The PDK used here is IHP SG13G2 with a modified .lib file: the timing, capacitance and power values were changed, while the .lef, .gds and wire RC files are unchanged. All results below are for the modified .lib, and differ from what the original PDK gives.

**config.mk**
```make
export PLATFORM = ihp-sg13g2
export DESIGN_NAME = sar_sample_averager
export DESIGN_NICKNAME = d
export VERILOG_FILES = /design/src/rtl/sar_pkg.sv /design/src/rtl/sar_avg_fifo.sv /design/src/rtl/sar_sample_averager.sv
export SDC_FILE = /design/constraint.sdc
export NUM_CORES = 1
export LEC_CHECK = 0
export BUFFER_PORTS_ARGS = -buffer_cell sg13g2_buf_2
export CORE_ASPECT_RATIO = 2
export CORE_MARGIN = 20
export CORE_UTILIZATION = 41
export CTS_CLUSTER_SIZE = 8
export DETAILED_ROUTE_END_ITERATION = 6
export GPL_TIMING_DRIVEN = 0
export LIB_FILES = /design/modified/sg13g2_stdcell_typ_1p20V_25C.lib
export PLACE_DENSITY = 0.61
export SETUP_SLACK_MARGIN = 0.15
export SYNTH_ARGS = -nofsm -noshare
export SYNTH_HDL_FRONTEND = slang
export SYNTH_SLANG_ARGS = --single-unit
```
**constraint.sdc**
```tcl
create_clock -name clk -period 1.7 [get_ports clk]
set_input_delay 0.34 -clock clk [delete_from_list [all_inputs] [get_ports clk]]
set_output_delay 0.34 -clock clk [all_outputs]
set_load 0.01 [all_outputs]
```
**src/rtl/sar_pkg.sv**
```systemverilog
`default_nettype none
// +-----------------------------------------------------------------------------+
// | Module   : sar_pkg                                                          |
// | Purpose  : Shared sample width, sample type and averager queue entry type.  |
// |            Entry carries min/max only when SAR_AVG_MINMAX_EN is defined.    |
// | Revision : 1.0  initial release                                             |
// +-----------------------------------------------------------------------------+
package sar_pkg;

  localparam int SAMPLE_W = 8;

  typedef logic [SAMPLE_W-1:0] sample_t;

  typedef struct packed {
    sample_t mean;
`ifdef SAR_AVG_MINMAX_EN
    sample_t min_v;
    sample_t max_v;
`endif
  } avg_entry_t;

`ifdef SAR_AVG_MINMAX_EN
  function automatic sample_t min_s(input sample_t a, input sample_t b);
    return (a < b) ? a : b;
  endfunction

  function automatic sample_t max_s(input sample_t a, input sample_t b);
    return (a > b) ? a : b;
  endfunction
`endif

endpackage
`default_nettype wire

```
**src/rtl/sar_avg_fifo.sv**
```systemverilog
`default_nettype none
// +-----------------------------------------------------------------------------+
// | Module   : sar_avg_fifo                                                     |
// | Purpose  : Two-entry FIFO of averager results; a push into a full queue is  |
// |            accepted only when a pop happens on the same edge.               |
// | Revision : 1.0  initial release                                             |
// +-----------------------------------------------------------------------------+
module sar_avg_fifo (
  input  logic                clk,
  input  logic                rst,
  input  logic                push_i,
  input  sar_pkg::avg_entry_t push_data_i,
  input  logic                pop_i,
  output sar_pkg::avg_entry_t head_o,
  output logic                full_o,
  output logic                empty_o
);
  import sar_pkg::*;

  avg_entry_t mem_q [2];
  logic       rd_q, rd_d;
  logic       wr_q, wr_d;
  logic [1:0] cnt_q, cnt_d;
  logic       w_pop;
  logic       w_push;

  assign empty_o = (cnt_q == 2'd0);
  assign full_o  = (cnt_q == 2'd2);
  assign head_o  = mem_q[rd_q];

  assign w_pop  = pop_i & ~empty_o;
  // When full, wr_q == rd_q: the new entry reuses the slot being popped.
  assign w_push = push_i & (~full_o | w_pop);

  always_comb begin
    rd_d  = rd_q ^ w_pop;
    wr_d  = wr_q ^ w_push;
    cnt_d = cnt_q;
    case ({w_push, w_pop})
      2'b10:   cnt_d = cnt_q + 2'd1;
      2'b01:   cnt_d = cnt_q - 2'd1;
      default: cnt_d = cnt_q;
    endcase
  end

  always_ff @(posedge clk) begin
    if (rst) begin
      mem_q[0] <= '0;
      mem_q[1] <= '0;
      rd_q     <= 1'b0;
      wr_q     <= 1'b0;
      cnt_q    <= 2'd0;
    end else begin
      if (w_push) begin
        mem_q[wr_q] <= push_data_i;
      end
      rd_q  <= rd_d;
      wr_q  <= wr_d;
      cnt_q <= cnt_d;
    end
  end

endmodule
`default_nettype wire

```
**src/rtl/sar_sample_averager.sv**
```systemverilog
`default_nettype none
// +-----------------------------------------------------------------------------+
// | Module   : sar_sample_averager                                              |
// | Purpose  : Rounded mean over windows of 2^LOG2_N SAR samples, buffered in a |
// |            2-entry valid/ready queue with sticky overrun flag.              |
// |            Optional per-window min/max: define SAR_AVG_MINMAX_EN.           |
// | Revision : 1.0  initial release                                             |
// +-----------------------------------------------------------------------------+
module sar_sample_averager #(
  parameter int LOG2_N   = 2,
  parameter int SAMPLE_W = sar_pkg::SAMPLE_W
) (
  input  logic                clk,
  input  logic                rst,
  input  logic                sample_valid,
  input  logic [SAMPLE_W-1:0] sample_data,
  output logic                avg_valid,
  input  logic                avg_ready,
  output logic [SAMPLE_W-1:0] avg_data,
  output logic                overrun,
  input  logic                clear_overrun,
  output logic [SAMPLE_W-1:0] avg_min,
  output logic [SAMPLE_W-1:0] avg_max
);
  import sar_pkg::*;

  localparam int                ACC_W    = SAMPLE_W + LOG2_N;
  localparam logic [LOG2_N-1:0] CNT_LAST = {LOG2_N{1'b1}};
  localparam logic [ACC_W-1:0]  ROUND    = ACC_W'(1) << (LOG2_N - 1);

  logic [ACC_W-1:0]    acc_q, acc_d;
  logic [LOG2_N-1:0]   cnt_q, cnt_d;
  logic                res_valid_q, res_valid_d;
  avg_entry_t          res_q, res_d;
  logic                overrun_q, overrun_d;

  logic [ACC_W-1:0]    w_sum;
  logic [ACC_W-1:0]    w_rounded;
  logic [SAMPLE_W-1:0] w_mean;
  logic                w_close;
  avg_entry_t          w_head;
  logic                w_full;
  logic                w_empty;
  logic                w_pop;
  logic                w_drop;

  // Sum plus half-LSB never exceeds N*2^SAMPLE_W - 1, so ACC_W bits suffice.
  assign w_sum     = acc_q + ACC_W'(sample_data);
  assign w_rounded = w_sum + ROUND;
  assign w_mean    = w_rounded[ACC_W-1:LOG2_N];
  assign w_close   = sample_valid & (cnt_q == CNT_LAST);

`ifdef SAR_AVG_MINMAX_EN
  sample_t min_q, min_d;
  sample_t max_q, max_d;
  sample_t w_win_min;
  sample_t w_win_max;

  assign w_win_min = (cnt_q == '0) ? sample_data : min_s(min_q, sample_data);
  assign w_win_max = (cnt_q == '0) ? sample_data : max_s(max_q, sample_data);

  always_comb begin
    min_d = min_q;
    max_d = max_q;
    if (sample_valid) begin
      min_d = w_win_min;
      max_d = w_win_max;
    end
  end

  always_ff @(posedge clk) begin
    if (rst) begin
      min_q <= '0;
      max_q <= '0;
    end else begin
      min_q <= min_d;
      max_q <= max_d;
    end
  end
`endif

  always_comb begin
    acc_d       = acc_q;
    cnt_d       = cnt_q;
    res_valid_d = w_close;
    res_d       = res_q;
    if (sample_valid) begin
      if (w_close) begin
        acc_d = '0;
        cnt_d = '0;
      end else begin
        acc_d = w_sum;
        cnt_d = cnt_q + 1'b1;
      end
    end
    if (w_close) begin
      res_d.mean = w_mean;
`ifdef SAR_AVG_MINMAX_EN
      res_d.min_v = w_win_min;
      res_d.max_v = w_win_max;
`endif
    end
  end

  assign w_pop  = ~w_empty & avg_ready;
  assign w_drop = res_valid_q & w_full & ~w_pop;

  always_comb begin
    overrun_d = overrun_q;
    if (clear_overrun) overrun_d = 1'b0;
    if (w_drop)        overrun_d = 1'b1;
  end

  always_ff @(posedge clk) begin
    if (rst) begin
      acc_q       <= '0;
      cnt_q       <= '0;
      res_valid_q <= 1'b0;
      res_q       <= '0;
      overrun_q   <= 1'b0;
    end else begin
      acc_q       <= acc_d;
      cnt_q       <= cnt_d;
      res_valid_q <= res_valid_d;
      res_q       <= res_d;
      overrun_q   <= overrun_d;
    end
  end

  sar_avg_fifo u_fifo (
    .clk         (clk),
    .rst         (rst),
    .push_i      (res_valid_q),
    .push_data_i (res_q),
    .pop_i       (w_pop),
    .head_o      (w_head),
    .full_o      (w_full),
    .empty_o     (w_empty)
  );

  assign avg_valid = ~w_empty;
  assign avg_data  = w_head.mean;
  assign overrun   = overrun_q;
`ifdef SAR_AVG_MINMAX_EN
  assign avg_min   = w_head.min_v;
  assign avg_max   = w_head.max_v;
`else
  assign avg_min   = '0;
  assign avg_max   = '0;
`endif

endmodule
`default_nettype wire

```
**ihp-sg13g2_excerpts/config.mk**
```make
# Some lines of ihp-sg13g2/config.mk
# A value set with ?= is a default, which the design's own settings replace.
export DONT_USE_CELLS += \
sg13g2_lgcp_1 \
sg13g2_sighold \
sg13g2_slgcp_1 \
sg13g2_dfrbp_2
export IO_PLACER_V ?= Metal2
export IO_PLACER_H ?= Metal3
export MIN_ROUTING_LAYER    ?= Metal2
export MAX_ROUTING_LAYER    ?= Metal5
```
**ihp-sg13g2_excerpts/tech.lef**
```lef
# Some lines of ihp-sg13g2/lef/sg13g2_tech.lef
LAYER Metal2
  TYPE ROUTING ;
  DIRECTION VERTICAL ;
  PITCH 0.48 ;
  WIDTH 0.20 ;
END Metal2
LAYER Metal3
  TYPE ROUTING ;
  DIRECTION HORIZONTAL ;
  PITCH 0.42 ;
  WIDTH 0.20 ;
END Metal3
LAYER Metal4
  TYPE ROUTING ;
  DIRECTION VERTICAL ;
  PITCH 0.48 ;
  WIDTH 0.20 ;
END Metal4
LAYER Metal5
  TYPE ROUTING ;
  DIRECTION HORIZONTAL ;
  PITCH 0.42 ;
  WIDTH 0.20 ;
END Metal5
# Some lines of ihp-sg13g2/lef/sg13g2_stdcell.lef
SITE CoreSite
  CLASS CORE ;
  SIZE 0.48 BY 3.78 ;
END CoreSite
```
**ihp-sg13g2_excerpts/setRC.tcl**
```tcl
# Some lines of ihp-sg13g2/setRC.tcl
# Resistance in kohm and capacitance in pF, per um of wire. Final timing uses extracted values instead.
set_layer_rc -layer Metal2 -resistance 2.53519E-03 -capacitance 1.69121E-04
set_layer_rc -layer Metal3 -resistance 1.54329E-03 -capacitance 1.82832E-04
set_layer_rc -layer Metal4 -resistance 6.31424E-04 -capacitance 1.66454E-04
set_layer_rc -layer Metal5 -resistance 6.84051E-04 -capacitance 8.57431E-05
set_wire_rc -signal -resistance 2.07259E-03 -capacitance 1.73072E-04
set_wire_rc -clock -resistance 2.48603E-03 -capacitance 1.44812E-04
```
**ihp-sg13g2_excerpts/modified/cells.lib**
```liberty
/* Modified .lib (not the original IHP SG13G2 values) */
/* Excerpt of the modified library that the flow read. It holds, for a selection of cell families,
   the type with the most total area after synthesis of the first run. It also covers part of the
   worst setup path after synthesis of the first run. Delay tables are given for some arcs of that
   path, cut to the rows and columns near its slews and loads. Of an arc's conditions, only those
   that set its delay on the path are kept. The other tables are samples, cut to their first index
   points. Other cells, attributes and tables are omitted. */
/* /design/modified/sg13g2_stdcell_typ_1p20V_25C.lib (modified) */
library (sg13g2_stdcell_typ_1p20V_25C) {
  delay_model : table_lookup;
  capacitive_load_unit (1,pf);
  leakage_power_unit : "1pW";
  time_unit : "1ns";
  voltage_unit : "1V";
  nom_voltage : 1.2;
  power_lut_template (POWER_7x7ds1) {
    variable_1 : input_transition_time;
    variable_2 : total_output_net_capacitance;
  }
  lu_table_template (TIMING_DELAY_7x7ds1) {
    variable_1 : input_net_transition;
    variable_2 : total_output_net_capacitance;
  }
  power_lut_template (passive_POWER_7x1ds1) {
    variable_1 : input_transition_time;
  }
  cell (sg13g2_a21oi_2) {
    area : 14.5152;
    pin (Y) {
      direction : "output";
      function : "!((A1*A2)+B1)";
      timing () {
        related_pin : "A2";
        timing_sense : negative_unate;
        timing_type : combinational;
        cell_rise (TIMING_DELAY_7x7ds1) {
          index_1 ("0.0186, 0.0966, 0.174");
          index_2 ("0.001, 0.0468");
          values ( \
            "0.0423262, 0.15415", \
            "0.0651953, 0.18165", \
            "0.0784641, 0.204754" \
          );
        }
      }
    }
    pin (A1) {
      direction : "input";
      capacitance : 0.00552239;
    }
    pin (A2) {
      direction : "input";
      capacitance : 0.00577627;
    }
    pin (B1) {
      direction : "input";
      capacitance : 0.0053581;
    }
  }
  cell (sg13g2_a22oi_1) {
    area : 10.8486;
    cell_leakage_power : 90.2623;
    pin (Y) {
      direction : "output";
      function : "!((A1*A2)+(B1*B2))";
    }
    pin (A1) {
      direction : "input";
      capacitance : 0.00294843;
    }
    pin (A2) {
      direction : "input";
      capacitance : 0.00294091;
    }
    pin (B1) {
      direction : "input";
      capacitance : 0.00288598;
    }
    pin (B2) {
      direction : "input";
      capacitance : 0.00286462;
    }
  }
  cell (sg13g2_and2_1) {
    area : 9.072;
    cell_leakage_power : 140.362;
    pin (X) {
      direction : "output";
      function : "(A*B)";
      timing () {
        related_pin : "A";
        timing_sense : positive_unate;
        timing_type : combinational;
        cell_rise (TIMING_DELAY_7x7ds1) {
          index_1 ("0.0186, 0.0966, 0.174");
          index_2 ("0.001, 0.0234, 0.039");
          values ( \
            "0.0629826, 0.128328, 0.169846", \
            "0.0935628, 0.159833, 0.201278", \
            "0.11363, 0.180685, 0.222346" \
          );
        }
      }
    }
    pin (A) {
      direction : "input";
      capacitance : 0.00348331;
    }
    pin (B) {
      direction : "input";
      capacitance : 0.00347448;
    }
  }
  cell (sg13g2_buf_1) {
    area : 7.2576;
    cell_leakage_power : 56.2617;
    pin (X) {
      direction : "output";
      function : "A";
    }
    pin (A) {
      direction : "input";
      capacitance : 0.0027387;
    }
  }
  cell (sg13g2_buf_2) {
    area : 9.072;
    pin (X) {
      direction : "output";
      function : "A";
      timing () {
        related_pin : "A";
        timing_sense : positive_unate;
        timing_type : combinational;
        cell_fall (TIMING_DELAY_7x7ds1) {
          index_1 ("0.0186, 0.0966");
          index_2 ("0.001, 0.0468, 0.078");
          values ( \
            "0.0439543, 0.088249, 0.113548", \
            "0.0700767, 0.115307, 0.140668" \
          );
        }
      }
    }
    pin (A) {
      direction : "input";
      capacitance : 0.0031693;
    }
  }
  cell (sg13g2_dfrbpq_1) {
    area : 48.9888;
    cell_leakage_power : 433.939;
    pin (Q) {
      direction : "output";
      function : "IQ";
      timing () {
        related_pin : "CLK";
        timing_sense : non_unate;
        timing_type : rising_edge;
        cell_rise (TIMING_DELAY_7x7ds1) {
          index_1 ("0.0186, 0.0966");
          index_2 ("0.001, 0.0234, 0.039");
          values ( \
            "0.181322, 0.257005, 0.307252", \
            "0.224904, 0.301254, 0.351635" \
          );
        }
      }
    }
    pin (CLK) {
      direction : "input";
      capacitance : 0.00301895;
      internal_power () {
        rise_power (passive_POWER_7x1ds1) {
          index_1 ("0.0186, 0.0966, 0.174");
          values ( \
            "0.00629668, 0.00607648, 0.00609153" \
          );
        }
      }
    }
    pin (D) {
      direction : "input";
      capacitance : 0.00154739;
    }
    pin (RESET_B) {
      direction : "input";
      capacitance : 0.00554446;
    }
    ff (IQ,IQN) {
      clear : "RESET_B'";
      clocked_on : "CLK";
      next_state : "D";
    }
  }
  cell (sg13g2_inv_1) {
    area : 5.4432;
    cell_leakage_power : 32.7617;
    pin (Y) {
      direction : "output";
      function : "!(A)";
      timing () {
        related_pin : "A";
        timing_sense : negative_unate;
        timing_type : combinational;
        cell_rise (TIMING_DELAY_7x7ds1) {
          index_1 ("0.0186, 0.0966, 0.174");
          index_2 ("0.001, 0.0234, 0.039");
          values ( \
            "0.0195365, 0.0806521, 0.12173", \
            "0.0378417, 0.12101, 0.163725", \
            "0.0469863, 0.152978, 0.200675" \
          );
        }
      }
    }
    pin (A) {
      direction : "input";
      capacitance : 0.00384238;
    }
  }
  cell (sg13g2_mux2_1) {
    area : 18.144;
    cell_leakage_power : 172.437;
    pin (X) {
      direction : "output";
      function : "(!S*A0)+(S*A1)";
      timing () {
        related_pin : "A0";
        timing_sense : positive_unate;
        timing_type : combinational;
        cell_rise (TIMING_DELAY_7x7ds1) {
          index_1 ("0.0186, 0.0966");
          index_2 ("0.001, 0.0234");
          values ( \
            "0.0590995, 0.111927", \
            "0.0856657, 0.138743" \
          );
        }
      }
    }
    pin (A0) {
      direction : "input";
      capacitance : 0.00336447;
    }
    pin (A1) {
      direction : "input";
      capacitance : 0.00349038;
    }
    pin (S) {
      direction : "input";
      capacitance : 0.00611088;
    }
  }
  cell (sg13g2_nand2_1) {
    area : 7.2576;
    cell_leakage_power : 63.3716;
    pin (Y) {
      direction : "output";
      function : "!(A*B)";
    }
    pin (A) {
      direction : "input";
      capacitance : 0.00357855;
    }
    pin (B) {
      direction : "input";
      capacitance : 0.00369287;
    }
  }
  cell (sg13g2_nand3_1) {
    area : 9.072;
    pin (Y) {
      direction : "output";
      function : "!(A*B*C)";
      timing () {
        related_pin : "C";
        timing_sense : negative_unate;
        timing_type : combinational;
        cell_fall (TIMING_DELAY_7x7ds1) {
          index_1 ("0.0186, 0.0966, 0.174");
          index_2 ("0.001, 0.0234");
          values ( \
            "0.0354337, 0.119358", \
            "0.0513936, 0.138733", \
            "0.0619312, 0.155113" \
          );
        }
      }
    }
    pin (A) {
      direction : "input";
      capacitance : 0.00357091;
    }
    pin (B) {
      direction : "input";
      capacitance : 0.00373177;
    }
    pin (C) {
      direction : "input";
      capacitance : 0.00369417;
    }
  }
  cell (sg13g2_nor2_1) {
    area : 7.2576;
    cell_leakage_power : 53.9003;
    pin (Y) {
      direction : "output";
      function : "!(A+B)";
      timing () {
        related_pin : "A";
        timing_sense : negative_unate;
        timing_type : combinational;
        cell_rise (TIMING_DELAY_7x7ds1) {
          index_1 ("0.0186, 0.0966");
          index_2 ("0.001, 0.0234, 0.039");
          values ( \
            "0.0327194, 0.134875, 0.204903", \
            "0.0511763, 0.159151, 0.229414" \
          );
        }
      }
    }
    pin (A) {
      direction : "input";
      capacitance : 0.00291905;
    }
    pin (B) {
      direction : "input";
      capacitance : 0.0028023;
    }
  }
  cell (sg13g2_o21ai_1) {
    area : 9.072;
    cell_leakage_power : 94.98;
    pin (Y) {
      direction : "output";
      function : "!((A1+A2)*B1)";
      timing () {
        related_pin : "A2";
        timing_sense : negative_unate;
        timing_type : combinational;
        cell_rise (TIMING_DELAY_7x7ds1) {
          index_1 ("0.0186, 0.0966");
          index_2 ("0.001, 0.0234, 0.039");
          values ( \
            "0.0462022, 0.170928, 0.255751", \
            "0.0694389, 0.199074, 0.284176" \
          );
        }
      }
      internal_power () {
        related_pin : "B1";
        rise_power (POWER_7x7ds1) {
          index_1 ("0.0186, 0.0966, 0.174");
          index_2 ("0.001, 0.0234, 0.039");
          values ( \
            "0.00127734, 0.0016647, 0.00165895", \
            "0.00116167, 0.00148667, 0.00151607", \
            "0.0012735, 0.00137757, 0.00148041" \
          );
        }
      }
    }
    pin (A1) {
      direction : "input";
      capacitance : 0.00411329;
    }
    pin (A2) {
      direction : "input";
      capacitance : 0.00407553;
    }
    pin (B1) {
      direction : "input";
      capacitance : 0.00391575;
    }
  }
  cell (sg13g2_or2_1) {
    area : 9.072;
    cell_leakage_power : 60.8944;
    pin (X) {
      direction : "output";
      function : "(A+B)";
      timing () {
        related_pin : "A";
        timing_sense : positive_unate;
        timing_type : combinational;
        cell_fall (TIMING_DELAY_7x7ds1) {
          index_1 ("0.0186, 0.0966");
          index_2 ("0.001, 0.0234");
          values ( \
            "0.104783, 0.177835", \
            "0.137959, 0.211941" \
          );
        }
      }
    }
    pin (A) {
      direction : "input";
      capacitance : 0.00234531;
    }
    pin (B) {
      direction : "input";
      capacitance : 0.00218226;
    }
  }
  cell (sg13g2_tiehi) {
    area : 7.2576;
    cell_leakage_power : 37.1623;
    pin (L_HI) {
      direction : "output";
      function : "1";
    }
  }
  cell (sg13g2_xnor2_1) {
    area : 14.5152;
    cell_leakage_power : 99.3312;
    pin (Y) {
      direction : "output";
      function : "!(A^B)";
      timing () {
        related_pin : "B";
        timing_sense : positive_unate;
        timing_type : combinational;
        when : "A";
        cell_fall (TIMING_DELAY_7x7ds1) {
          index_1 ("0.0186, 0.0966");
          index_2 ("0.001, 0.0234");
          values ( \
            "0.0604295, 0.13708", \
            "0.0873247, 0.166002" \
          );
        }
      }
      internal_power () {
        related_pin : "B";
        rise_power (POWER_7x7ds1) {
          index_1 ("0.0186, 0.0966, 0.174");
          index_2 ("0.001, 0.0234, 0.039");
          values ( \
            "0.00628418, 0.00625806, 0.00611549", \
            "0.0060178, 0.00614234, 0.00611208", \
            "0.00602221, 0.00615336, 0.00610992" \
          );
        }
      }
    }
    pin (A) {
      direction : "input";
      capacitance : 0.00674615;
    }
    pin (B) {
      direction : "input";
      capacitance : 0.00610597;
    }
  }
}
```
(results with the modified .lib)
Cells and area after synthesis of the first run, for the excerpt's cell types
{"cell": "dfrbpq_1", "count": 42, "total_area_um2": 2057.5}
{"cell": "o21ai_1", "count": 30, "total_area_um2": 272.2}
{"cell": "xnor2_1", "count": 17, "total_area_um2": 246.8}
{"cell": "nand2_1", "count": 29, "total_area_um2": 210.5}
{"cell": "nor2_1", "count": 29, "total_area_um2": 210.5}
{"cell": "a22oi_1", "count": 19, "total_area_um2": 206.1}
{"cell": "buf_1", "count": 26, "total_area_um2": 188.7}
{"cell": "mux2_1", "count": 8, "total_area_um2": 145.2}
{"cell": "inv_1", "count": 22, "total_area_um2": 119.8}
{"cell": "or2_1", "count": 8, "total_area_um2": 72.6}
{"cell": "nand3_1", "count": 7, "total_area_um2": 63.5}
{"cell": "and2_1", "count": 5, "total_area_um2": 45.4}
{"cell": "a21oi_2", "count": 1, "total_area_um2": 14.5}
{"cell": "buf_2", "count": 1, "total_area_um2": 9.1}
{"cell": "tiehi", "count": 1, "total_area_um2": 7.3}
{"cell": "other types (17)", "count": 75, "total_area_um2": 805.6}
{"cell": "all cells", "count": 320, "total_area_um2": 4675.0}

Worst setup path after synthesis of the first run, arc by arc
OpenSTA, ideal clock, no wires.
{"block": "synth_path_start", "path_kind": "input to register", "input_arrival_ns": 0.3400}
{"cell": "nand3_1", "arc": "C -> Y", "edges": "rise -> fall", "input_slew_ns": 0.0000, "fanout": 3, "load_pF": 0.0126, "arc_delay_ns": 0.0748}
{"cell": "a21oi_2", "arc": "A2 -> Y", "edges": "fall -> rise", "input_slew_ns": 0.0852, "fanout": 2, "load_pF": 0.0056, "arc_delay_ns": 0.0735}
{"cell": "a221oi_1", "arc": "B1 -> Y", "edges": "rise -> fall", "input_slew_ns": 0.0494, "fanout": 1, "load_pF": 0.0031, "arc_delay_ns": 0.0560}
{"cell": "buf_2", "arc": "A -> X", "edges": "fall -> fall", "input_slew_ns": 0.0692, "fanout": 6, "load_pF": 0.0197, "arc_delay_ns": 0.0792}
{"cell": "o21ai_1", "arc": "A1 -> Y", "edges": "fall -> rise", "input_slew_ns": 0.0317, "fanout": 8, "load_pF": 0.0261, "arc_delay_ns": 0.1958}
{"cell": "a221oi_1", "arc": "B2 -> Y", "edges": "rise -> fall", "input_slew_ns": 0.2283, "fanout": 2, "load_pF": 0.0053, "arc_delay_ns": 0.1114}
{"cell": "or2_1", "arc": "A -> X", "edges": "fall -> fall", "input_slew_ns": 0.0783, "fanout": 1, "load_pF": 0.0043, "arc_delay_ns": 0.1410}
{"cell": "buf_4", "arc": "A -> X", "edges": "fall -> fall", "input_slew_ns": 0.0364, "fanout": 6, "load_pF": 0.0217, "arc_delay_ns": 0.0615}
{"cell": "xnor2_1", "arc": "B -> Y", "edges": "fall -> fall", "input_slew_ns": 0.0230, "fanout": 1, "load_pF": 0.0061, "arc_delay_ns": 0.0794}
{"cell": "xnor2_1", "arc": "B -> Y", "edges": "fall -> fall", "input_slew_ns": 0.0552, "fanout": 1, "load_pF": 0.0038, "arc_delay_ns": 0.0829}
{"cell": "o21ai_1", "arc": "A2 -> Y", "edges": "fall -> rise", "input_slew_ns": 0.0406, "fanout": 1, "load_pF": 0.0015, "arc_delay_ns": 0.0558}
{"block": "synth_path_end", "arrival_time_ns": 1.3513, "t_required_ns": 1.5567, "slack_ns": 0.2054}

(results with the modified .lib)
==> results of run 1 <==
## layout make-up
cell class	count	area share [%]
multi-input cells	226	40.4
flip-flops and latches	42	36.5
tie cells	58	7.44
repair buffers	34	5.10
clock buffers	15	4.71
plain buffers	28	3.75
inverters	22	2.12
## per-layer routing
layer / up-vias / routed length (um) / track usage [%]
Metal1: 1256 / - / -
Metal2: 933 / 5100 / 17.8
Metal3: 47 / 3040 / 7.26
Metal4: 0 / 467 / 0
Metal5: - / 0 / 0
## Yosys cell counts
master / count
xnor2_1: 17
dfrbpq_1: 42
a221oi_1: 4
nand4_1: 2
a21o_1: 4
buf_2: 1
or4_1: 1
a21oi_1: 16
a21oi_2: 1
nand2_1: 29
a22oi_1: 19
xor2_1: 7
nor3_1: 12
or2_1: 8
nand2b_1: 11
nor2_1: 29
nor4_1: 1
nor2b_1: 5
tielo: 1
and3_1: 3
o21ai_1: 30
buf_4: 1
or2_2: 1
and4_1: 1
buf_1: 26
and2_1: 5
nand3_1: 7
mux2_1: 8
tiehi: 1
nand3b_1: 2
inv_1: 22
or3_1: 3
## critical path: stages
cell,delay (ps)
buf_2,70
or2_1,140
a221oi_1,130
buf_2,80
o21ai_1,40
buf_2,80
a221oi_1,130
or2_1,120
buf_4,80
xnor2_1,60
xnor2_1,90
o21ai_1,60
## logic make-up after synthesis
logic type / after synthesis / share of synthesized area, %
mux: 8 / 3.10
buf+inv: 50 / 7.10
flops: 42 / 44.0
compound gates: 74 / 16.0
other cells: 2 / 0.310
simple gates: 120 / 22.0
xor+xnor: 24 / 7.45
## sequential cells by signal, indices dropped and copies added (netlist names)
signal and count:
u_fifo.mem_q 16, acc_q 10, res_q 8, cnt_q 2
u_fifo.cnt_q 2, overrun 1, res_valid_q 1, u_fifo.rd_q 1
u_fifo.wr_q 1
## worst min-delay path by stage
stage	from	endpoint	slack, ps	cells after the start
2_1_floorplan	res_q[0]	u_fifo.mem_q[0][0]	290	2
3_3_place_gp	u_fifo.mem_q[0][3]	u_fifo.mem_q[0][3]	300	2
3_5_place_dp	u_fifo.mem_q[0][5]	u_fifo.mem_q[0][5]	300	2
4_1_cts	u_fifo.mem_q[0][5]	u_fifo.mem_q[0][5]	310	2
5_1_grt	res_q[3]	u_fifo.mem_q[0][3]	330	2
6_report	u_fifo.mem_q[0][5]	u_fifo.mem_q[0][5]	310	2
## power by group
| group | switching [mW] | total (mW) | internal [mW] |
|---|---|---|---|
| Clock | 0.287 | 0.708 | 0.421 |
| Combinational | 0.161 | 0.249 | 0.0880 |
| Sequential | 0.0236 | 0.808 | 0.784 |
| Total | 0.471 | 1.76 | 1.29 |
## layout by cell type, fill, tap and decap left out, types with 5 or more instances in the layout
master and instances:
mux2_1 8, nand2_1 28, inv_1 22, dfrbpq_1 39
and2_1 5, buf_8 9, nand3_1 7, buf_1 37
a22oi_1 19, xnor2_1 17, xor2_1 7, nand2b_1 11
tiehi 42, nor3_1 12, tielo 16, nor2_1 29
nor2b_1 5, or2_1 8, buf_2 30, a21oi_1 14
o21ai_1 30
## stage by stage
stage          setup WS (ps)  cells  power [mW]  instance area (um^2)
6_report                 258    425        1.76                  5660
5_1_grt                  141    425        1.87                  5660
4_1_cts                  180    423        1.78                  5620
3_5_place_dp           -88.5    406        1.05                  5340
3_3_place_gp           -47.9    397        1.04                  5270
2_1_floorplan            205    376       0.987                  5080
## timing repair
item | 4_1_cts | 5_1_grt
setup buffers | 2 | 2
endpoints found under the setup margin | 6 | 5
resized for setup | 0 | 6
pin swaps | 1 | 4
==> results.py, run 1 <==
metrics = {
    "worst_setup_path": {
        "endpoint": "res_q[6]",
        "required_ps": 1680,
        "startpoint_type": "primary input",
        "r2r-end": "res_q[5]",
        "worstPathArrival_ps": 1430,
        "endpoint_kind": "flip-flop",
        "path_max_fanout": 6,
        "path_class": "in2reg",
        "worstReg2RegStart": "acc_q[0]",
        "crit_start": "sample_data[2]",
        "rr_worst_depth": 9,
        "rrSetupSlack_ps": 290,
    },
    "sta": {
        "final_max_slew_viol_count": 0,
        "skew_ps": 3.46,
        "fmax_mhz": 693,
        "drv_fanout": 0,
        "fin_hold_ws_ps": 305,
        "hold_viol": 0,
        "fin_crit_sh_pct": 84.8,
        "worst_slew_pin_slew_ps": 420,
        "post-route-min-period_ps": 1440,
        "rsz0062_at_grt": "true",
        "max_slew_margin_pct": 83.2,
        "tns_ps": 0,
        "finalSetupViolations": 0,
    },
    "global_route": {
        "grt_pass1_wl_um": 14100,
        "grt_pass1_vias": 2258,
        "antenna_found_initial": 0,
        "grt_max_degree": 9,
        "overflow": 0,
        "grt.total_usage_pct": 5.88,
    },
    "synthesis": {
        "synth_cells": 320,
        "synthTopCellsByArea": "dfrbpq_1 (44%), o21ai_1 (5.8%), xnor2_1 (5.3%)",
        "ys_ff_latch": 42,
        "seq_area_frac_synth_pct": 44.0,
        "syn_area_per_cell_um2": 14.6,
        "yosysUniqueCellTypes": 32,
        "synth_top_cell_by_area": "dfrbpq_1",
        "syn_area_um2": 4680,
        "yosysWarnings": 1,
        "synth.top_cell.area_share_pct": 44.0,
    },
    "pwr": {
        "vdd_drop_max_mv": 3.56,
        "cellLeakagePower_nw": 227,
        "p_per_area_nw_per_um2": 312,
    },
    "die": {
        "die_h_um": 191,
        "initial_core_util_pct": 42.4,
        "placement_rows": 39,
        "io_pins": 39,
        "core_region_area_um2": 11000,
        "fp.dieW_um": 116,
        "fp.dieArea_um2": 22100,
        "nWellTaps": 0,
    },
    "run": {
        "cap_violations": 0,
    },
    "cells_and_area": {
        "seq_area_um2": 2060,
        "nFillCells": 696,
        "multiInputGateArea_um2": 2290,
        "drive_gt1_share_pct": 11.3,
        "utilization_pct": 51.2,
        "synthToLayoutAreaGrowth_pct": 21.0,
        "diodes": 0,
        "nets": 434,
    },
    "clock_network": {
        "cts_inserted_buffers": 9,
        "clkTransAtPathRegs_ps": 20,
        "clk_latency_ps": 130,
        "cts_tree": "built",
        "hold_buffers": 0,
        "htreeDepth": 3,
        "cts.sinks": 42,
        "ctsRootBufferMaster": "buf_8",
        "cts_buffer_depth": 2,
    },
    "place": {
        "globalplace.congestion": 0.513,
        "dp_hpwl_um": 6840,
        "io_buffers": 21,
    },
    "drt": {
        "wl_per_cell_um": 20.3,
        "routed_wl_um": 8610,
        "first_iter_violations": 92,
        "antenna_left": 0,
        "firstDrtPassIters": 4,
        "vias": 2236,
        "drc_errors": 0,
        "routed_via_density": 5.26,
    },
    "min_path": {
        "hp-class": "reg2reg",
    },
    "outcome": {
        "status": "completed",
    },
}
(Power assumes the default switching activity.)
==> run 2, diff against run 1 <==
==> constraint.sdc (replaced) <==
create_clock -name clk -period 1.5 [get_ports clk]
set_input_delay 0.3 -clock clk [delete_from_list [all_inputs] [get_ports clk]]
set_output_delay 0.3 -clock clk [all_outputs]
set_load 0.01 [all_outputs]
(results with the modified .lib)
==> results.py, run 2 (synthesis gave the netlist of run 1 again) <==
metrics = {
    "outcome": {
        "status": "completed",
    },
    "place": {
        "dp_hpwl_um": 7410,
        "pre_cts_slack_ps": -186,
        "io_buffers": 21,
        "placed_cells": 406,
        "globalplace.congestion": 0.506,
        "dpl_cell_area_um2": 5350,
    },
    "die": {
        "io_pins": 39,
        "nWellTaps": 0,
        "fp.dieArea_um2": 22100,
        "placement_rows": 39,
        "die_h_um": 191,
        "core_region_area_um2": 11000,
        "fp.dieW_um": 116,
        "initial_core_util_pct": 42.4,
    },
    "drt": {
        "wl_metal4_um": 371,
        "wirelength_metal2_um": 5990,
        "routed_via_density": 5.38,
        "routed_wl_um": 9570,
        "routed-wl-metal3_um": 3210,
        "antenna_left": 0,
        "vias": 2408,
        "first_iter_violations": 154,
        "drc_errors": 0,
        "wl_per_cell_um": 21.4,
        "firstDrtPassIters": 4,
    },
    "sta": {
        "skew_ps": 2.03,
        "tns_ps": 0,
        "final_max_slew_viol_count": 0,
        "hold_viol": 0,
        "rsz0062_at_grt": "true",
        "worst_slew_pin_slew_ps": 421,
        "drv_fanout": 0,
        "max_slew_margin_pct": 83.2,
        "layout_setup_ws_ps": 89.4,
        "fmax_mhz": 709,
        "finalSetupViolations": 0,
        "post-route-min-period_ps": 1410,
        "fin_crit_sh_pct": 94.0,
    },
    "global_route": {
        "grt.total_usage_pct": 6.30,
        "overflow": 0,
        "antenna_found_initial": 0,
        "grt_max_degree": 9,
        "grt_pass1_wl_um": 15000,
        "grt_pass1_vias": 2308,
    },
    "cells_and_area": {
        "synthToLayoutAreaGrowth_pct": 26.0,
        "stdcell_count": 448,
        "final_area_um2": 5890,
        "diodes": 0,
        "drive_gt1_share_pct": 13.8,
        "largest_register_ffs": 16,
        "multiInputGateArea_um2": 2330,
        "regMostFlops": "u_fifo.mem_q",
        "final_common_cell": "buf_1",
        "final_cell_mix": "buf_1 (56), tiehi (42), dfrbpq_1 (39)",
        "nFillCells": 686,
        "seq_area_um2": 2060,
        "largestRegisters": "u_fifo.mem_q: 16 flops, acc_q: 10 flops, res_q: 8 flops",
        "nets": 457,
    },
    "worst_setup_path": {
        "startpoint_type": "primary input",
        "required_ps": 1480,
        "crit_chain": "buf_8 -> or2_1 -> a221oi_1 -> buf_2 -> o21ai_1 -> buf_2 -> a221oi_1 -> or2_1 -> buf_4 -> xnor2_1 -> xnor2_1 -> o21ai_1",
        "crit_slowest_cell": "a221oi_1",
        "path_max_fanout": 6,
        "crit_cells": 12,
        "rr_worst_depth": 12,
        "endpoint_kind": "flip-flop",
        "max_stage_delay_ps": 160,
        "critPathBufInv": 4,
        "path_delay_family": "compound AO/OA/AOI/OAI gates",
        "path_class": "in2reg",
        "worstPathArrival_ps": 1390,
    },
    "clock_network": {
        "htreeDepth": 3,
        "clk_latency_ps": 130,
        "ctsRootBufferMaster": "buf_8",
        "cts.sinks": 42,
        "cts_tree": "built",
        "cts_inserted_buffers": 9,
        "clkTransAtPathRegs_ps": 20,
        "cts_buffer_depth": 2,
    },
    "min_path": {
        "hp-class": "reg2reg",
        "min_delay_path_depth": 2,
    },
    "pwr": {
        "seqPwrFrac_pct": 44.5,
        "total_power_mw": 2.05,
        "switching_share_pct": 27.5,
        "p_per_area_nw_per_um2": 348,
        "power_frac_comb_pct": 16.0,
        "vdd_drop_max_mv": 4.18,
        "p_sw_mw": 0.563,
        "intPower_mw": 1.49,
        "cellLeakagePower_nw": 219,
        "clockPowerShare_pct": 39.5,
    },
    "run": {
        "cap_violations": 0,
    },
}
-- run 2: cell count changes in the layout (fill, tap and decap cells not counted), moves of 3 or more --
cell,before,now
nor3_2,0,3
nor2_1,29,26
buf_2,30,33
nor3_1,12,9
nor2_2,0,3
buf_1,37,56
-- run 2: worst paths after layout --
check | end | slack (ps) | startpoint
worst min register to register | u_fifo.mem_q[0][4] | 310 | u_fifo.mem_q[0][4]
worst max-delay path | res_q[6] | 90 | sample_data[2]
worst max register to register | res_q[6] | 100 | acc_q[0]
worst min-delay path | u_fifo.mem_q[0][4] | 310 | u_fifo.mem_q[0][4]
-- run 2: power by group through the flow --
stage	Clock, mW	Combinational (mW)	Sequential, mW
after floorplan	0	0.207	0.913
after global placement	0	0.263	0.918
after detailed placement	0	0.276	0.919
after CTS	0.827	0.308	0.911
after global routing	0.881	0.365	0.914
final	0.810	0.327	0.912
-- run 2: routing by layer --
metal | share of wire [%] | track usage (%)
Metal2 | 63 | 19.3
Metal4 | 3.9 | 0
Metal3 | 34 | 7.58
Metal5 | 0 | 0
-- run 2: cell type report --
class                      instances  area share (%)
multi-input combinational        226            39.5
clock buffer                      15            4.53
timing repair buffer              57            8.10
inverter                          22            2.09
buffer                            28            3.60
tie                               58            7.14
sequential                        42            35.0
-- run 2: repair_timing --
| action | in CTS | in global routing |
|---|---|---|
| endpoints found under the hold margin | 0 | 0 |
| pin swaps | 12 | 11 |
| gates cloned | 0 | 0 |
| setup endpoints to repair | 8 | 17 |
| setup buffers | 20 | 7 |
| gates resized for setup | 7 | 10 |
| hold buffers | 0 | 0 |
-- run 2: worst register-to-register path, stage delays in order (launching register included) --
cell and delay, ps:
dfrbpq_2 230, a21oi_2 80, a21oi_2 30, a221oi_1 150, buf_2 90, o21ai_1 50
buf_2 70, a221oi_1 130, or2_1 120, buf_4 70, xnor2_1 60, xnor2_1 90
o21ai_1 70
-- run 2: stage by stage --
stage          hold WS (ps)  util [%]
2_1_floorplan           287         -
3_3_place_gp            297      47.8
3_5_place_dp            301      48.4
4_1_cts                 308      52.5
5_1_grt                 321      53.4
6_report                307      53.4
==> run 3, diff against run 2 <==
--- a/config.mk
+++ b/config.mk
@@ -5,6 +5,7 @@
 export SDC_FILE = /design/constraint.sdc
 export NUM_CORES = 1
 export LEC_CHECK = 0
+export ABC_AREA = 1
 export BUFFER_PORTS_ARGS = -buffer_cell sg13g2_buf_2
 export CORE_ASPECT_RATIO = 2
 export CORE_MARGIN = 20
@@ -13,8 +14,9 @@
 export DETAILED_ROUTE_END_ITERATION = 6
 export GPL_TIMING_DRIVEN = 0
 export LIB_FILES = /design/modified/sg13g2_stdcell_typ_1p20V_25C.lib
-export PLACE_DENSITY = 0.61
+export PLACE_DENSITY = 0.62
 export SETUP_SLACK_MARGIN = 0.15
+export SKIP_CTS_REPAIR_TIMING = 1
 export SYNTH_ARGS = -nofsm -noshare
 export SYNTH_HDL_FRONTEND = slang
 export SYNTH_SLANG_ARGS = --single-unit
(results with the modified .lib)
==> results.py, run 3 <==
metrics = {
    "clock_network": {
        "ctsRootBufferMaster": "buf_4",
        "clk_latency_ps": 170,
        "clkTransAtPathRegs_ps": 40,
        "cts_buffer_depth": 2,
        "cts_tree": "built",
        "cts.sinks": 42,
        "htreeDepth": 3,
        "cts_inserted_buffers": 9,
    },
    "sta": {
        "post-route-min-period_ps": 1250,
        "hold_viol": 0,
        "final_max_slew_viol_count": 0,
        "rsz0062_at_grt": "false",
        "worst_slew_pin_slew_ps": 270,
        "finalSetupViolations": 0,
        "fmax_mhz": 800,
        "skew_ps": 4.91,
        "tns_ps": 0,
        "max_slew_margin_pct": 89.2,
        "drv_fanout": 0,
        "fin_crit_sh_pct": 83.3,
    },
    "pwr": {
        "vdd_drop_max_mv": 3.26,
        "p_sw_mw": 0.614,
        "intPower_mw": 1.35,
        "cellLeakagePower_nw": 194,
        "clockPowerShare_pct": 27.9,
        "power_frac_comb_pct": 23.8,
        "seqPwrFrac_pct": 48.3,
        "switching_share_pct": 31.2,
        "p_per_area_nw_per_um2": 398,
    },
    "run": {
        "cap_violations": 0,
    },
    "worst_setup_path": {
        "worstPathArrival_ps": 1280,
        "startpoint_type": "flip-flop",
        "path_max_fanout": 3,
        "path_class": "reg2reg",
        "rrSetupSlack_ps": 250,
        "required_ps": 1530,
        "rr_worst_depth": 13,
        "endpoint_kind": "flip-flop",
    },
    "min_path": {
        "hp-class": "in2reg",
        "min_delay_path_depth": 2,
    },
    "drt": {
        "firstDrtPassIters": 4,
        "routed-wl-metal3_um": 2380,
        "wirelength_metal2_um": 3980,
        "routed_via_density": 4.60,
        "drc_errors": 0,
        "vias": 1780,
        "routed_wl_um": 6470,
        "wl_per_cell_um": 16.7,
        "wl_metal4_um": 117,
        "antenna_left": 0,
        "first_iter_violations": 35,
    },
    "synthesis": {
        "synthTopCellsByArea": "dfrbpq_1 (50%), nand2_1 (13%), xor2_1 (5.3%)",
        "ys.flop_type": "dfrbpq_1",
        "yosysUniqueCellTypes": 20,
        "ys_ff_latch": 42,
        "synth_cells": 285,
        "synthTopCellsByCount": "nand2_1 (71), dfrbpq_1 (42), inv_1 (32)",
        "seq_area_frac_synth_pct": 50.4,
        "yosysMostFrequentCell": "nand2_1",
        "syn_area_um2": 4090,
        "syn_area_per_cell_um2": 14.3,
        "synth_top_cell_by_area": "dfrbpq_1",
        "yosysWarnings": 1,
        "synth.top_cell.area_share_pct": 50.4,
    },
    "die": {
        "fp.dieArea_um2": 20000,
        "die_h_um": 181,
        "core_region_area_um2": 9540,
        "initial_core_util_pct": 42.8,
        "io_pins": 39,
        "nWellTaps": 0,
        "placement_rows": 36,
        "fp.dieW_um": 111,
    },
    "cells_and_area": {
        "final_cell_mix": "nand2_1 (71), dfrbpq_1 (42), tiehi (42)",
        "diodes": 0,
        "regMostFlops": "u_fifo.mem_q",
        "largest_register_ffs": 16,
        "drive_gt1_share_pct": 12.9,
        "utilization_pct": 51.8,
        "synthToLayoutAreaGrowth_pct": 20.9,
        "final_common_cell": "nand2_1",
        "nets": 396,
        "nFillCells": 595,
        "largestRegisters": "u_fifo.mem_q: 16 flops, acc_q: 10 flops, res_q: 8 flops",
    },
    "outcome": {
        "status": "completed",
    },
    "place": {
        "dp_hpwl_um": 5380,
        "globalplace.congestion": 0.489,
        "io_buffers": 21,
    },
    "global_route": {
        "grt_pass1_wl_um": 10400,
        "grt.total_usage_pct": 4.85,
        "overflow": 0,
        "antenna_found_initial": 0,
        "grt_max_degree": 9,
        "grt_pass1_vias": 1756,
    },
}
[run 3: cell count changes after synthesis, moves of 8 or more]
cell,previous run,this run
nand2_1,29,71
a22oi_1,19,1
xnor2_1,17,4
inv_1,22,32
nor3_1,12,2
nand2_2,0,9
mux2_1,8,0
or2_1,8,0
xor2_1,7,15
[run 3: metal layers]
| metal | part of all wire [%] | GRT usage [%] |
|---|---|---|
| Metal2 | 61 | 13.8 |
| Metal3 | 37 | 6.51 |
| Metal4 | 1.8 | 0 |
| Metal5 | 0 | 0 |
[run 3: path summary, 6_finish.rpt]
kind | from | to
setup reg to reg | acc_q[0] | res_q[7]
hold / removal | rst | acc_q[2]
hold reg to reg | u_fifo.mem_q[0][0] | u_fifo.mem_q[0][0]
setup / recovery | acc_q[0] | res_q[7]
[run 3: per-stage QoR]
| step | instances | total power [mW] | hold slack, ps | setup WS (ps) | area, um^2 |
|---|---|---|---|---|---|
| final | 387 | 1.97 | 256 | 251 | 4940 |
| after global routing | 387 | 2.11 | 253 | 146 | 4940 |
| after CTS | 385 | 2.00 | 246 | 239 | 4930 |
| after detailed placement | 370 | 1.43 | 291 | 161 | 4740 |
| after global placement | 362 | 1.40 | 288 | 175 | 4680 |
| after floorplan | 341 | 1.27 | 279 | 298 | 4490 |
[run 3: kinds of logic after synthesis]
family,count (synthesis),share of synthesized area [%]
other cells,2,0.355
compound gates,46,10.3
flops,42,50.4
buf+inv,52,7.82
xor+xnor,19,6.75
simple gates,124,24.5
[run 3: cell type report]
type	count	area [um^2]	share of cell area [%]
clock buffers	15	185	3.75
multi-input cells	189	1690	34.3
tie cells	58	421	8.52
flip-flops and latches	42	2060	41.6
inverters	32	174	3.53
repair buffers	31	263	5.33
plain buffers	20	145	2.94
[run 3: worst max-delay path, stage by stage, from the launching register on]
cell and delay [ps]:
dfrbpq_1 240, nand2_2 50, o21ai_1 120, xor2_1 170
nand2_2 70, nor2_2 60, nand2_2 50, nand2b_2 70
nand2b_2 70, nor2_2 70, nand2_2 40, nand2_1 20
nand3_1 40, nand2_1 20
[run 3: power by group through the flow]
stage	clock [mW]	sequential, mW	combinational [mW]
floorplan	0	0.949	0.318
global placement	0	0.958	0.445
detailed placement	0	0.960	0.465
CTS	0.579	0.951	0.467
global route	0.623	0.957	0.533
finish	0.549	0.951	0.468
